$ cat src/rtl/ula_arbiter.sv
// Round-robin arbiter sharing one combinational ULA between two requesters.
// Fixed IDLE -> EXEC -> RESP sequence with registered operands and captured result.
module ula_arbiter #(
    parameter int WIDTH = 32,
    parameter int OPW   = 5
) (
    input  logic             clk,
    input  logic             rst,
    input  logic             req0_valid,
    output logic             req0_ready,
    input  logic [WIDTH-1:0] req0_a,
    input  logic [WIDTH-1:0] req0_b,
    input  logic [OPW-1:0]   req0_opcode,
    output logic             rsp0_valid,
    input  logic             rsp0_ready,
    input  logic             req1_valid,
    output logic             req1_ready,
    input  logic [WIDTH-1:0] req1_a,
    input  logic [WIDTH-1:0] req1_b,
    input  logic [OPW-1:0]   req1_opcode,
    output logic             rsp1_valid,
    input  logic             rsp1_ready,
    output logic [WIDTH-1:0] rsp_out,
    output logic             rsp_flag,
    output logic [WIDTH-1:0] ula_a,
    output logic [WIDTH-1:0] ula_b,
    output logic [OPW-1:0]   ula_opcode,
    input  logic [WIDTH-1:0] ula_out,
    input  logic             ula_flag,
    output logic             busy,
    output logic [15:0]      ops_done
);

    typedef enum logic [1:0] {IDLE, EXEC, RESP} state_t;

    state_t           state_q, state_d;
    logic             owner_q, owner_d;
    logic             last_q, last_d;
    logic [WIDTH-1:0] ula_a_q, ula_a_d;
    logic [WIDTH-1:0] ula_b_q, ula_b_d;
    logic [OPW-1:0]   ula_op_q, ula_op_d;
    logic [WIDTH-1:0] rsp_out_q, rsp_out_d;
    logic             rsp_flag_q, rsp_flag_d;
    logic [15:0]      ops_done_q, ops_done_d;
    logic             grant;

    // Under contention the requester that did not win last time is granted.
    always_comb begin
        if (req0_valid && req1_valid) begin
            grant = ~last_q;
        end else begin
            grant = req1_valid;
        end
    end

    assign req0_ready = (state_q == IDLE) && !grant && req0_valid;
    assign req1_ready = (state_q == IDLE) &&  grant && req1_valid;
    assign rsp0_valid = (state_q == RESP) && !owner_q;
    assign rsp1_valid = (state_q == RESP) &&  owner_q;
    assign busy       = (state_q != IDLE);
    assign rsp_out    = rsp_out_q;
    assign rsp_flag   = rsp_flag_q;
    assign ula_a      = ula_a_q;
    assign ula_b      = ula_b_q;
    assign ula_opcode = ula_op_q;
    assign ops_done   = ops_done_q;

    always_comb begin
        state_d    = state_q;
        owner_d    = owner_q;
        last_d     = last_q;
        ula_a_d    = ula_a_q;
        ula_b_d    = ula_b_q;
        ula_op_d   = ula_op_q;
        rsp_out_d  = rsp_out_q;
        rsp_flag_d = rsp_flag_q;
        ops_done_d = ops_done_q;
        case (state_q)
            IDLE: begin
                if (req0_ready || req1_ready) begin
                    ula_a_d  = grant ? req1_a      : req0_a;
                    ula_b_d  = grant ? req1_b      : req0_b;
                    ula_op_d = grant ? req1_opcode : req0_opcode;
                    owner_d  = grant;
                    last_d   = grant;
                    state_d  = EXEC;
                end
            end
            EXEC: begin
                rsp_out_d  = ula_out;
                rsp_flag_d = ula_flag;
                state_d    = RESP;
            end
            RESP: begin
                if (owner_q ? rsp1_ready : rsp0_ready) begin
                    ops_done_d = ops_done_q + 16'd1;
                    state_d    = IDLE;
                end
            end
            default: state_d = IDLE;
        endcase
    end

    always_ff @(posedge clk) begin
        if (rst) begin
            state_q    <= IDLE;
            owner_q    <= 1'b0;
            last_q     <= 1'b1;
            ula_a_q    <= '0;
            ula_b_q    <= '0;
            ula_op_q   <= '0;
            rsp_out_q  <= '0;
            rsp_flag_q <= 1'b0;
            ops_done_q <= '0;
        end else begin
            state_q    <= state_d;
            owner_q    <= owner_d;
            last_q     <= last_d;
            ula_a_q    <= ula_a_d;
            ula_b_q    <= ula_b_d;
            ula_op_q   <= ula_op_d;
            rsp_out_q  <= rsp_out_d;
            rsp_flag_q <= rsp_flag_d;
            ops_done_q <= ops_done_d;
        end
    end

endmodule

$ cat config.mk
export PLATFORM = asap7
export DESIGN_NAME = ula_arbiter
export DESIGN_NICKNAME = d
export VERILOG_FILES = /design/src/rtl/ula_arbiter.sv
export SDC_FILE = /design/constraint.sdc
export NUM_CORES = 1
export LEC_CHECK = 0
export BUFFER_PORTS_ARGS = -buffer_cell BUFx2_ASAP7_75t_R
export CAP_MARGIN = 5
export CORE_AREA = 1.5 1.5 17.3 17.5
export CORNER = WC
export CTS_CLUSTER_DIAMETER = 10
export DETAILED_ROUTE_END_ITERATION = 16
export DIE_AREA = 0 0 18.8 19
export GPL_TIMING_DRIVEN = 0
export PLACE_DENSITY = 0.69
export SYNTH_ARGS = -nofsm -noshare
export SYNTH_HDL_FRONTEND = slang
export SYNTH_SLANG_ARGS = --single-unit
$ cat constraint.sdc
# times in ps, capacitances in fF
create_clock -name clk -period 360 [get_ports clk]
set_input_delay 18 -clock clk [delete_from_list [all_inputs] [get_ports clk]]
set_output_delay 18 -clock clk [all_outputs]
set_load 1 [all_outputs]
$ cat asap7_excerpts/config.mk
# Excerpt of asap7/config.mk
# The design's config.mk overrides what is set with ?=.
export DONT_USE_CELLS          = *x1p*_ASAP7* *xp*_ASAP7*
export DONT_USE_CELLS          += SDF* ICG*
export IO_PLACER_H             ?= M4
export IO_PLACER_V             ?= M5
export PLACE_DENSITY ?= 0.60
export MIN_ROUTING_LAYER       ?= M2
export MIN_CLK_ROUTING_LAYER   ?= M4
export MAX_ROUTING_LAYER       ?= M7
$ cat asap7_excerpts/tech.lef
# Excerpt of asap7/lef/asap7_tech_1x_201209.lef
LAYER M1
  TYPE ROUTING ;
  DIRECTION VERTICAL ;
  PITCH 0.036 ;
  WIDTH 0.018 ;
END M1
LAYER M2
  TYPE ROUTING ;
  DIRECTION HORIZONTAL ;
  WIDTH 0.018 ;
  PITCH 0.045 0.036 ;
END M2
LAYER M3
  TYPE ROUTING ;
  DIRECTION VERTICAL ;
  PITCH 0.036 ;
  WIDTH 0.018 ;
END M3
LAYER M4
  TYPE ROUTING ;
  DIRECTION HORIZONTAL ;
  PITCH 0.048 ;
  WIDTH 0.024 ;
END M4
LAYER M5
  TYPE ROUTING ;
  DIRECTION VERTICAL ;
  PITCH 0.048 ;
  WIDTH 0.024 ;
END M5
LAYER M6
  TYPE ROUTING ;
  DIRECTION HORIZONTAL ;
  PITCH 0.064 ;
  WIDTH 0.032 ;
END M6
LAYER M7
  TYPE ROUTING ;
  DIRECTION VERTICAL ;
  PITCH 0.064 ;
  WIDTH 0.032 ;
  TYPE ROUTING ;
  DIRECTION VERTICAL ;
END M7
# Excerpt of asap7/lef/asap7sc7p5t_28_R_1x_220121a.lef
SITE asap7sc7p5t
  CLASS CORE ;
  SIZE 0.054 BY 0.270 ;
END asap7sc7p5t
$ cat asap7_excerpts/setRC.tcl
# Excerpt of asap7/setRC.tcl
# kohm/um and fF/um, for estimates until the routed wires are extracted.
set_layer_rc -layer M2 -resistance 4.62311E-02 -capacitance 1.84542E-01
set_layer_rc -layer M3 -resistance 3.63251E-02 -capacitance 1.53955E-01
set_layer_rc -layer M4 -resistance 2.03083E-02 -capacitance 1.89434E-01
set_layer_rc -layer M5 -resistance 1.93005E-02 -capacitance 1.71593E-01
set_layer_rc -layer M6 -resistance 1.18619E-02 -capacitance 1.76146E-01
set_layer_rc -layer M7 -resistance 1.25311E-02 -capacitance 1.47030E-01
set_wire_rc -signal -resistance 3.23151E-02 -capacitance 1.73323E-01
set_wire_rc -clock -resistance 5.13971E-02 -capacitance 1.44549E-01
$ cat asap7_excerpts/cells.lib
/* Excerpt of the cell library that the flow read, with its values unchanged. Cells: for some kinds
   of gate, the type with the most total area after synthesis of run 1. Some cells of the worst
   setup path after layout of run 1 are included. Delay tables are given for some arcs of that path.
   All files have the units and conditions of the first. Other cells, attributes and tables are
   omitted. */
/* asap7/lib/NLDM/asap7sc7p5t_INVBUF_RVT_SS_nldm_220122.lib.gz */
library (asap7sc7p5t_INVBUF_RVT_SS_nldm_211120) {
  delay_model : table_lookup;
  capacitive_load_unit (1,ff);
  leakage_power_unit : "1pW";
  time_unit : "1ps";
  voltage_unit : "1V";
  nom_temperature : 100;
  nom_voltage : 0.63;
  operating_conditions (PVT_0P63V_100C) {
    process : 1;
    temperature : 100;
    voltage : 0.63;
  }
  lu_table_template (delay_template_7x7_x1) {
    variable_1 : input_net_transition;
    variable_2 : total_output_net_capacitance;
  }
  cell (BUFx2_ASAP7_75t_R) {
    area : 0.0729;
    leakage_power () {
      value : 1885.9;
    }
    pin (Y) {
      direction : output;
      function : "A";
      max_capacitance : 92.16;
    }
    pin (A) {
      direction : input;
      capacitance : 0.5065;
      rise_capacitance : 0.5065;
      fall_capacitance : 0.506375;
    }
  }
  cell (BUFx3_ASAP7_75t_R) {
    area : 0.08748;
    pin (Y) {
      direction : output;
      function : "A";
      max_capacitance : 92.16;
      timing () {
        related_pin : "A";
        timing_sense : positive_unate;
        timing_type : combinational;
        cell_rise (delay_template_7x7_x1) {
          index_1 ("5, 10, 20, 40, 80, 160, 320");
          index_2 ("1.44, 2.88, 5.76, 11.52, 23.04, 46.08, 92.16");
          values ( \
            "21.6123, 25.3873, 32.0785, 44.7256, 69.5331, 118.873, 217.384", \
            "23.3848, 27.1437, 33.8478, 46.5008, 71.3093, 120.657, 219.173", \
            "27.1431, 30.8771, 37.5719, 50.2205, 75.0318, 124.384, 222.905", \
            "33.8486, 37.6256, 44.2903, 56.9299, 81.7746, 131.14, 229.669", \
            "43.5504, 47.4832, 54.324, 67.0602, 91.8163, 141.166, 239.709", \
            "57.0291, 61.3566, 68.4197, 81.1013, 105.991, 155.123, 253.688", \
            "75.1665, 80.082, 87.7301, 100.672, 125.284, 174.562, 273.628" \
          );
        }
      }
    }
    pin (A) {
      direction : input;
      capacitance : 0.587707;
      rise_capacitance : 0.587656;
      fall_capacitance : 0.587707;
    }
  }
}
/* asap7/lib/NLDM/asap7sc7p5t_OA_RVT_SS_nldm_211120.lib.gz */
library (asap7sc7p5t_OA_RVT_SS_nldm_211120) {
  cell (OA211x2_ASAP7_75t_R) {
    area : 0.11664;
    leakage_power () {
      value : 2244.72;
    }
    pin (Y) {
      direction : output;
      function : "(A1 * B * C) + (A2 * B * C)";
      max_capacitance : 92.16;
    }
    pin (A1) {
      direction : input;
      capacitance : 0.452518;
      rise_capacitance : 0.450054;
      fall_capacitance : 0.452518;
    }
    pin (A2) {
      direction : input;
      capacitance : 0.481403;
      rise_capacitance : 0.481403;
      fall_capacitance : 0.480953;
    }
    pin (B) {
      direction : input;
      capacitance : 0.364942;
      rise_capacitance : 0.364942;
      fall_capacitance : 0.359935;
    }
    pin (C) {
      direction : input;
      capacitance : 0.375156;
      rise_capacitance : 0.375156;
      fall_capacitance : 0.368269;
    }
  }
}
/* asap7/lib/NLDM/asap7sc7p5t_SEQ_RVT_SS_nldm_220123.lib */
library (asap7sc7p5t_SEQ_RVT_SS_nldm_220123) {
  lu_table_template (delay_template_7x7) {
    variable_1 : input_net_transition;
    variable_2 : total_output_net_capacitance;
  }
  cell (DFFHQNx1_ASAP7_75t_R) {
    area : 0.2916;
    leakage_power () {
      value : 3148.24;
    }
    pin (QN) {
      direction : output;
      function : "IQN";
      max_capacitance : 46.08;
      timing () {
        related_pin : "CLK";
        timing_sense : non_unate;
        timing_type : rising_edge;
        cell_rise (delay_template_7x7) {
          index_1 ("5, 10, 20, 40, 80, 160, 320");
          index_2 ("0.72, 1.44, 2.88, 5.76, 11.52, 23.04, 46.08");
          values ( \
            "68.8935, 76.5347, 89.0468, 110.158, 148.157, 222.098, 369.315", \
            "70.7005, 78.3365, 90.8545, 111.962, 149.964, 223.905, 371.122", \
            "74.3807, 82.0118, 94.5251, 115.641, 153.635, 227.579, 374.803", \
            "81.1795, 88.81, 101.323, 122.435, 160.434, 234.392, 381.591", \
            "91.51, 99.1698, 111.686, 132.8, 170.79, 244.732, 391.961", \
            "106.218, 113.873, 126.389, 147.51, 185.513, 259.439, 406.666", \
            "126.752, 134.408, 146.944, 168.06, 206.058, 280.033, 427.459" \
          );
        }
      }
    }
    pin (CLK) {
      direction : input;
      capacitance : 0.446638;
      rise_capacitance : 0.446567;
      fall_capacitance : 0.446638;
    }
    pin (D) {
      direction : input;
      capacitance : 0.524726;
      rise_capacitance : 0.524726;
      fall_capacitance : 0.518657;
    }
    ff (IQN,IQNN) {
      clocked_on : "CLK";
      next_state : "!D";
    }
  }
}
/* asap7/lib/NLDM/asap7sc7p5t_SIMPLE_RVT_SS_nldm_211120.lib.gz */
library (asap7sc7p5t_SIMPLE_RVT_SS_nldm_211120) {
  lu_table_template (delay_template_7x7_x1) {
    variable_1 : input_net_transition;
    variable_2 : total_output_net_capacitance;
  }
  cell (NAND2x2_ASAP7_75t_R) {
    area : 0.1458;
    pin (Y) {
      direction : output;
      function : "(!A) + (!B)";
      max_capacitance : 92.16;
      timing () {
        related_pin : "B";
        timing_sense : negative_unate;
        timing_type : combinational;
        cell_fall (delay_template_7x7_x1) {
          index_1 ("5, 10, 20, 40, 80, 160, 320");
          index_2 ("1.44, 2.88, 5.76, 11.52, 23.04, 46.08, 92.16");
          values ( \
            "9.21725, 12.5291, 18.8597, 31.5327, 56.8302, 107.383, 208.435", \
            "10.9259, 14.2181, 20.6181, 33.2933, 58.5774, 109.14, 210.276", \
            "13.8464, 17.4987, 23.9014, 36.5206, 61.8647, 112.314, 213.24", \
            "17.7914, 22.8616, 30.7435, 43.6297, 68.6859, 118.899, 220.046", \
            "22.7876, 29.7979, 40.5806, 56.8389, 82.6323, 133.082, 233.875", \
            "28.6457, 38.2814, 53.3869, 76.0284, 109.18, 160.204, 261.808", \
            "35.0724, 48.1338, 69.0959, 100.11, 145.149, 214.26, 319.426" \
          );
        }
      }
    }
    pin (A) {
      direction : input;
      capacitance : 1.79122;
      rise_capacitance : 1.79122;
      fall_capacitance : 1.73033;
    }
    pin (B) {
      direction : input;
      capacitance : 1.91095;
      rise_capacitance : 1.91095;
      fall_capacitance : 1.90864;
    }
  }
}
## Yosys cells after proc, flatten, opt, wreduce, memory -nomap -nowiden

Index checks and enable logic that the tools add are counted.

| cells by class | value |
|---|---|
| bitwise logic cells | 1 |
| reductions and logical operators | 15 |
| add/sub/neg operators | 1 |
| equal/unequal tests | 4 |
| multiplexer cells | 8 |

Operators by type and width:

| cell | number |
|---|---|
| $mux W32 | 2 |
| $add A16 B1 Y16 const B | 1 |
| $logic_and A1 B1 Y1 | 7 |
| $pmux W2 S3 | 1 |
| $reduce_and A2 Y1 | 3 |
| $mux W5 | 1 |
| $mux W2 | 2 |
| $ne A2 B1 Y1 const B | 2 |
| $eq A2 B1 Y1 const B | 1 |
| $eq A2 B2 Y1 const B | 1 |
| $logic_not A1 Y1 | 2 |
| $logic_not A2 Y1 | 1 |
| $mux W1 | 2 |
| $reduce_bool A2 Y1 | 1 |
| $logic_or A1 B1 Y1 | 1 |
| $not A1 Y1 | 1 |

| word-level totals | value |
|---|---|
| register bits | 122 |
| input bits | 177 |

## Depth between registers and ports, before layout

Gate-level depths: netlist of run 1.

| depth | value |
|---|---|
| depth after elaboration | 8 |
| mapped depth | 8 |
| depth with buffers taken out | 5 |

## Least setup slack after synthesis of run 1

No wires, ideal clock.

| timing path | value |
|---|---|
| path kind | register -> register |
| start point | register ops_done_q[5], in the netlist ops_done[5] |
| end point | register ops_done_q[10], in the netlist ops_done[10] |
| data required time | 331.7 ps |
| path slack | -17.9 ps |
| arrival time | 349.6 ps |
| buffers on the path | 0 |
| cell stages (with the launch flop) | 6 |
| path through | DFFHQNx1 > OR4x1 > OR4x1 > NOR3x2 > AND3x1 > OA21x2 |

| on the way | value |
|---|---|
| cells in the longest elaborated chain, start to end | 1 |

Ends and longest elaborated chain:

| item | line | text |
|---|---|---|
| start, declared | 44 | `logic [15:0] ops_done_q, ops_done_d;` |
| start signal, assigned | 124 | `ops_done_q <= ops_done_d;` |
| $add A16 B1 Y16 | 96 | `ops_done_d = ops_done_q + 16'd1;` |

Every way passes these cells.
A chain may end at the register's enable or synchronous reset.

## Worst setup path in the final report of run 1

| timing path | value |
|---|---|
| start point | register state_q[1] |
| end point | register ula_b_q[29], in the netlist ula_b[29] |

| on the way | value |
|---|---|
| cells in the longest elaborated chain, start to end | 5 |
| elaborated cells between the ends (all ways) | 7 |
| classes of those cells | reduce/logical: 7 |

Ends and longest elaborated chain:

| item | line | text |
|---|---|---|
| start, declared | 36 | `state_t state_q, state_d;` |
| start signal, assigned | 116 | `state_q <= state_d;` |
| $logic_not A2 Y1 (*) | 56, 57, 78 |  |
| $logic_and A1 B1 Y1, on equally long branches (2 in a row) | 56, 57 |  |
| $logic_or A1 B1 Y1 | 80 | `if (req0_ready \|\| req1_ready) begin` |
| $reduce_and A2 Y1 (no source line) (*) | n/a |  |
| end signal, assigned | 120 | `ula_b_q <= ula_b_d;` |
| end, declared | 40 | `logic [WIDTH-1:0] ula_b_q, ula_b_d;` |

Every way passes the cells marked *; elsewhere a longest branch is shown, timed or not.

## The excerpt's cells in the synthesized netlist of run 1

Cells by type:

| cell type | number | area (um2) |
|---|---|---|
| DFFHQNx1 | 122 | 35.575 |
| OA211x2 | 102 | 11.897 |
| BUFx2 | 129 | 9.404 |
| BUFx3 | 18 | 1.575 |
| NAND2x2 | 2 | 0.292 |
| other types (27) | 453 | 36.683 |
| total | 826 | 95.426 |

## Worst setup path after layout of run 1, arc by arc

Extracted parasitics: loads include the wires, and delays are computed at the effective capacitance, not at the whole load.

| launch | value |
|---|---|
| path kind | register -> register |
| clock arrival at the launching flip-flop | 121.1 ps |

Arc by arc:

| cell type | timing arc | edge in and out | input wire delay (ps) | slew at the input (ps) | load (fF) | arc delay (ps) |
|---|---|---|---|---|---|---|
| DFFHQNx1 | CLK -> QN | rise -> rise | 0.0 | 21.7 | 1.88 | 86.3 |
| BUFx3 | A -> Y | rise -> rise | 0.1 | 45.4 | 2.09 | 36.8 |
| NAND2x2 | B -> Y | rise -> fall | 0.2 | 17.5 | 2.38 | 15.4 |
| AO21x2 | B -> Y | fall -> fall | 0.2 | 17.6 | 7.77 | 60.1 |
| BUFx12f | A -> Y | fall -> fall | 1.5 | 51.6 | 12.01 | 41.8 |
| BUFx12f | A -> Y | fall -> fall | 1.0 | 20.8 | 10.60 | 31.2 |
| NAND2x1 | B -> Y | fall -> rise | 2.9 | 20.8 | 0.74 | 17.9 |
| OA211x2 | B -> Y | rise -> rise | 0.1 | 27.8 | 0.65 | 41.4 |
| BUFx3 | A -> Y | rise -> rise | 0.1 | 17.3 | 0.68 | 24.2 |

| at the end point | value |
|---|---|
| arrival time | 482.3 ps |
| data required time | 461.0 ps |
| path slack | -21.3 ps |

==> flow_metrics.py, run 1 <==
metrics = {
    "run_status": {
        "outcome": "finished, violations left",
        "violations": "negative setup slack",
    },
    "synthesis": {
        "yosysMostFrequentCell": "BUFx2",
        "synth_top_area_share_pct": 37.28,
        "async_flop_share_pct": 0,
        "synth_flop_cell": "DFFHQNx1",
        "avgSynthCellArea_um2": 0.1155,
        "synth_area_leader_cell": "DFFHQNx1",
        "synthTopCellsByCount": "129 x BUFx2, 123 x INVx1, 122 x DFFHQNx1, 105 x AO21x1, 102 x OA211x2",
        "ys_seq_elements": 122,
        "syn_area_um2": 95.43,
        "synth_cells": 826,
        "synth-seq-area-share_pct": 37.28,
        "synth.distinct_cells": 32,
        "ys.warnings.count": 1,
        "synth_area_leaders": "DFFHQNx1 37%, OA211x2 12%, BUFx2 9.9%",
        "synth_nets": 1003,
    },
    "clocking": {
        "numCtsBuffers": 17,
        "htree_levels": 4,
        "cts_sinks": 122,
        "cts_root_buffer": "BUFx4",
        "clk_path_buf_depth": 2,
        "clkTransAtPathRegs_ps": 22,
        "insertion_delay_ps": 124,
        "cts_tree": "built",
    },
    "routing": {
        "routed-wl-m4_um": 358,
        "wl_per_cell_um": 1.981,
        "vias": 8967,
        "routed_wl_mm": 2.948,
        "dr.pass1.iters": 3,
        "top_layer": "M5",
        "ant_nets": 0,
        "drc": 0,
        "vias_per_cell": 6.026,
        "drt_iter0_markers": 182,
        "m3_length_mm": 1.333,
        "wl_m2_mm": 1.061,
    },
    "layout": {
        "drive_gt1_share_pct": 66.69,
        "stdcell_area_um2": 147.8,
        "final_nets": 1536,
        "fill_cells": 1285,
        "diodes": 0,
        "final_cells": 1488,
        "synthToLayoutAreaGrowth_pct": 54.88,
    },
    "grt": {
        "grt_usage_pct": 9.552,
        "first_global_vias": 8399,
        "grt_pass1_wl_mm": 4.359,
        "grt_max_degree": 17,
        "grt_overflow": 0,
    },
    "worst_setup_path": {
        "r2r-start": "state_q[1]",
        "start_kind": "flip-flop",
        "cp-end-kind": "flip-flop",
        "r2r_setup_slack_ps": -21,
        "crit_type": "flip-flop to flip-flop",
        "reg2reg_to": "ula_b[29]",
        "critPathMaxFanout": 10,
        "arrival_ps": 482,
        "required_ps": 461,
        "r2r_cells": 8,
    },
    "sta": {
        "period_share_pct": 105.9,
        "min_period_ps": 381.3,
        "tightest_slew_ps": 89.96,
        "rsz0062_at_grt": "yes",
        "finalHoldViolations": 0,
        "tns_ps": -707.4,
        "finClkSkew_ps": 9.079,
        "setup_viol": 56,
        "drv_slew": 0,
        "holdWs_ps": 6.805,
        "maxSlewHeadroom_pct": 71.89,
        "fin_ws_ps": -21.29,
        "timing.fmax_ghz": 2.623,
    },
    "worst_hold_path": {
        "whs_path_depth": 4,
        "hold_path_class": "input pin to flip-flop",
        "min_from": "req0_b[19]",
        "whs_endpoint": "ula_b[19]",
    },
    "power": {
        "p_leak_nw": 2049,
        "power_w": 0.001114,
        "p_per_area_nw_per_um2": 7539,
        "irDropWorstVdd_uv": 3254,
    },
    "floorplanning": {
        "start_util_pct": 38.65,
        "rows": 58,
        "die-area_um2": 357.2,
        "die_w_um": 18.80,
        "pin_count": 300,
        "core_um2": 246.9,
        "die_h_um": 19,
    },
    "place": {
        "placed_cell_area_um2": 120.7,
        "portBuffers": 299,
        "hpwl_mm": 2.099,
        "place_inst": 1241,
        "gp_congestion": 0.5514,
    },
    "flow_run": {
        "drv_cap": 0,
    },
}
-- sequential cells by signal, summed over array words and instances (netlist names) --
signal,count
ops_done,16
last_q,1
owner_q,1
rsp_flag,1
rsp_out,32
state_q,2
ula_a,32
ula_opcode,5
ula_b,32
-- final cells by class --
type	count	area [µm²]	area share [%]
Buffer	122	12.32	8.336
Clock buffer	23	4.986	3.374
Clock inverter	9	1.050	0.7103
Inverter	124	5.497	3.719
Multi-Input combinational cell	424	42.56	28.80
Sequential cell	122	35.58	24.07
Tap cell	116	3.383	2.289
Timing Repair Buffer	548	42.43	28.71
-- cells by family (layout without fill, tap and decap cells) --
logic type	after synthesis	after routing	share of synthesized area, %
DFF	122	122	37.28
buffers and inverters	280	826	19.04
AOI/OAI and AO/OA	224	224	24.11
xor gates and xnor gates	5	5	0.8709
and+or+nand+nor	195	195	18.70
-- repair_timing --
| item | 4_1_cts | 5_1_grt |
|---|---|---|
| cloned | 6 | 0 |
| endpoints found under the setup margin | 113 | 106 |
| pin swaps | 38 | 18 |
| hold buffers | 166 | 37 |
| gates resized for setup | 111 | 25 |
| setup buffers | 34 | 9 |
| hold endpoints to repair | 98 | 31 |
-- per-layer routing --
| metal | up-vias | GRT usage [%] |
|---|---|---|
| M7 | - | 0 |
| M6 | 0 | 0 |
| M5 | 0 | 3.886 |
| M4 | 175 | 4.531 |
| M3 | 581 | 17.92 |
| M2 | 4573 | 20.71 |
| M1 | 3638 | - |
-- cells in the final DEF (no fill, tap or decap), types with 2 or more instances in the layout --
master    synthesis  routed
AND2x2           75      74
AND2x4            1       2
AND3x1           11      10
AO21x1          105     105
AOI21x1           4       4
BUFx10            0      16
BUFx12f           4      16
BUFx2           129     570
BUFx24            0       3
BUFx3            18      54
BUFx4f            1       8
BUFx6f            4      25
DFFHQNx1        122     122
INVx1           123     121
INVx2             1       2
INVx3             0       4
INVx5             0       2
INVx6             0       2
NAND2x1          72      60
NAND2x2           2      14
NOR2x1            8       8
NOR3x1            3       3
OA211x2         102     102
OA21x2            7       7
OAI21x1           4       4
OR2x2             4       4
OR3x1            10      10
OR4x1             4       4
XNOR2x1           2       2
XNOR2x2           3       3
-- where the power goes --
group,internal [W],switching [W],leakage (nW)
Clock,0.000239,0.000144,118
Combinational,0.000211,0.000132,1590
Sequential,0.000365,0.0000201,338
-- metrics by stage --
step,utilization [%],worst slack (ps)
6_report,59.85,-21.29
5_1_grt,59.85,-33.52
4_1_cts,58.28,-21.26
3_5_place_dp,48.89,-36.80
3_3_place_gp,48.89,-32.91
2_1_floorplan,-,-17.90
-- worst max path at each step --
stage                 from            to  slack, ps  cells after the start
3_5_place_dp   ops_done[5]  ops_done[14]        -37                      5
4_1_cts         state_q[1]    req0_ready        -21                      5
5_1_grt         state_q[1]    req0_ready        -34                      5
6_report        state_q[1]     ula_b[29]        -21                      8
2_1_floorplan  ops_done[5]  ops_done[10]        -18                      5
3_3_place_gp   ops_done[5]  ops_done[14]        -33                      5
-- critical path, cell delays in order (launching register included) --
cell and delay (ps):
DFFHQNx1 86, BUFx3 37, NAND2x2 15, AO21x2 60
BUFx12f 42, BUFx12f 31, NAND2x1 18, OA211x2 41
BUFx3 24
No activity file was read; power rests on OpenSTA's default activity.
==> run 2, diff against run 1 <==
Settings changed: CORE_AREA 1.5 1.5 17.3 17.5 to 1.5 1.5 16.1 16.3, DIE_AREA 0 0 18.8 19 to 0 0 17.6 17.8, PLACE_DENSITY 0.69 to 0.78.
==> run 2 against run 1 <==
  * Non-clock buffer count grew 29
  * First-iteration DRC count grew 6.6%
  * Worst hold slack lost 5.7 ps
  * Largest power group unchanged
  * Setup slack lost 11 ps
  * The run still ends with negative setup slack unresolved
  * Final cell count grew 1.5%
  * Via count grew 5.3%
  * Largest cell class unchanged
==> flow_metrics.py, run 2 (synthesis gave the netlist of run 1 again) <==
metrics = {
    "clocking": {
        "insertion_delay_ps": 123,
        "clk_path_buf_depth": 2,
        "clkTransAtPathRegs_ps": 22,
        "cts_tree": "built",
        "cts_root_buffer": "BUFx4",
        "cts_sinks": 122,
        "htree_levels": 4,
        "numCtsBuffers": 17,
    },
    "routing": {
        "vias_per_cell": 6.252,
        "wl_m2_mm": 1.048,
        "drc": 0,
        "drt_iter0_markers": 194,
        "routed-wl-m4_um": 390,
        "dr.pass1.iters": 4,
        "routed_wl_mm": 3.156,
        "ant_nets": 0,
        "wl_per_cell_um": 2.090,
        "m3_length_mm": 1.508,
        "vias": 9441,
    },
    "place": {
        "hpwl_mm": 1.997,
        "placed_cell_area_um2": 120.5,
        "gp_congestion": 0.5450,
        "portBuffers": 299,
        "place_inst": 1233,
        "dp_slack_ps": -32.61,
    },
    "layout": {
        "diodes": 0,
        "layout_common_cells": "614 x BUFx2, 122 x DFFHQNx1, 121 x INVx1",
        "fill_cells": 920,
        "final_nets": 1566,
        "final_cells": 1510,
        "stdcell_area_um2": 152.0,
        "drive_gt1_share_pct": 67.40,
        "synthToLayoutAreaGrowth_pct": 59.28,
        "mostFrequentLayoutCell": "BUFx2",
    },
    "floorplanning": {
        "die_w_um": 17.60,
        "die_h_um": 17.80,
        "die-area_um2": 313.3,
        "start_util_pct": 44.89,
        "core_um2": 212.6,
        "rows": 54,
        "pin_count": 300,
    },
    "worst_setup_path": {
        "critPathMaxFanout": 3,
        "r2r-start": "state_q[1]",
        "r2r_cells": 8,
        "startpoint": "state_q[1]",
        "start_kind": "flip-flop",
        "arrival_ps": 374,
        "r2r_setup_slack_ps": -28,
        "cp-end-kind": "output port",
        "required_ps": 342,
        "reg2reg_to": "ops_done[6]",
        "crit_type": "flip-flop to output port",
    },
    "sta": {
        "maxSlewHeadroom_pct": 71.83,
        "period_share_pct": 108.8,
        "tightest_slew_ps": 90.15,
        "timing.fmax_ghz": 2.552,
        "min_period_ps": 391.8,
        "rsz0062_at_grt": "yes",
        "finClkSkew_ps": 8.708,
        "fin_ws_ps": -31.81,
        "drv_slew": 0,
        "finalHoldViolations": 0,
        "setup_viol": 55,
    },
    "worst_hold_path": {
        "whs_endpoint": "ula_b[29]",
        "whs_path_depth": 4,
        "min_from": "req1_b[29]",
        "hold_path_class": "input pin to flip-flop",
    },
    "run_status": {
        "outcome": "finished, violations left",
        "violations": "negative setup slack",
    },
    "grt": {
        "grt_usage_pct": 10.71,
        "grt_overflow": 0,
        "grt_max_degree": 17,
        "grt_pass1_wl_mm": 4.294,
        "first_global_vias": 8554,
    },
    "power": {
        "p_per_area_nw_per_um2": 7376,
        "p_leak_nw": 2106,
        "irDropWorstVdd_uv": 3116,
        "power_w": 0.001121,
    },
    "flow_run": {
        "drv_cap": 0,
    },
}
-- run 2: timing repair --
item,in CTS,in global routing
pin swaps,33,59
setup endpoints to repair,111,114
resized for setup,81,97
setup buffers,29,15
endpoints found under the hold margin,96,55
hold buffers,147,108
cloned,8,8
-- run 2: where the power goes --
group / switching, W / internal [W]
Sequential: 0.0000204 / 0.000366
Clock: 0.000136 / 0.000234
Combinational: 0.000140 / 0.000223
Total: 0.000297 / 0.000822
-- run 2: layer usage --
metal	global-route usage, %	share of wire [%]
M7	0	0
M6	0	0
M5	4.177	6.6
M4	5.130	12
M3	21.13	48
M2	22.06	33
-- run 2: worst max-delay path by stage --
stage	end
2_1_floorplan	ops_done[10]
3_3_place_gp	ops_done[10]
3_5_place_dp	ops_done[10]
4_1_cts	req0_ready
5_1_grt	req0_ready
6_report	req0_ready
-- run 2: stage by stage --
stage	setup TNS [ps]	hold slack [ps]	utilization (%)
3_5_place_dp	-1210	52.51	56.68
6_report	-575.9	1.098	71.50
2_1_floorplan	-100.8	13.35	-
5_1_grt	-1208	-3.968	71.50
3_3_place_gp	-1198	51.68	56.68
4_1_cts	-908.7	0.05276	66.44
-- run 2: layout make-up --
class / instances / area [µm²] / share of cell area, %
Multi-Input combinational cell: 425 / 43.24 / 28.45
Sequential cell: 122 / 35.58 / 23.41
Timing Repair Buffer: 612 / 48.87 / 32.15
Clock buffer: 25 / 5.030 / 3.309
Tap cell: 108 / 3.149 / 2.072
Buffer: 87 / 10.05 / 6.609
Clock inverter: 7 / 0.5686 / 0.3741
Inverter: 124 / 5.511 / 3.626
-- run 2: critical path, cell delays in order, from the launching register on --
cell and delay (ps):
DFFHQNx1 97, BUFx6f 41, BUFx12f 25, AND3x4 35, AND2x4 28, BUFx6f 24
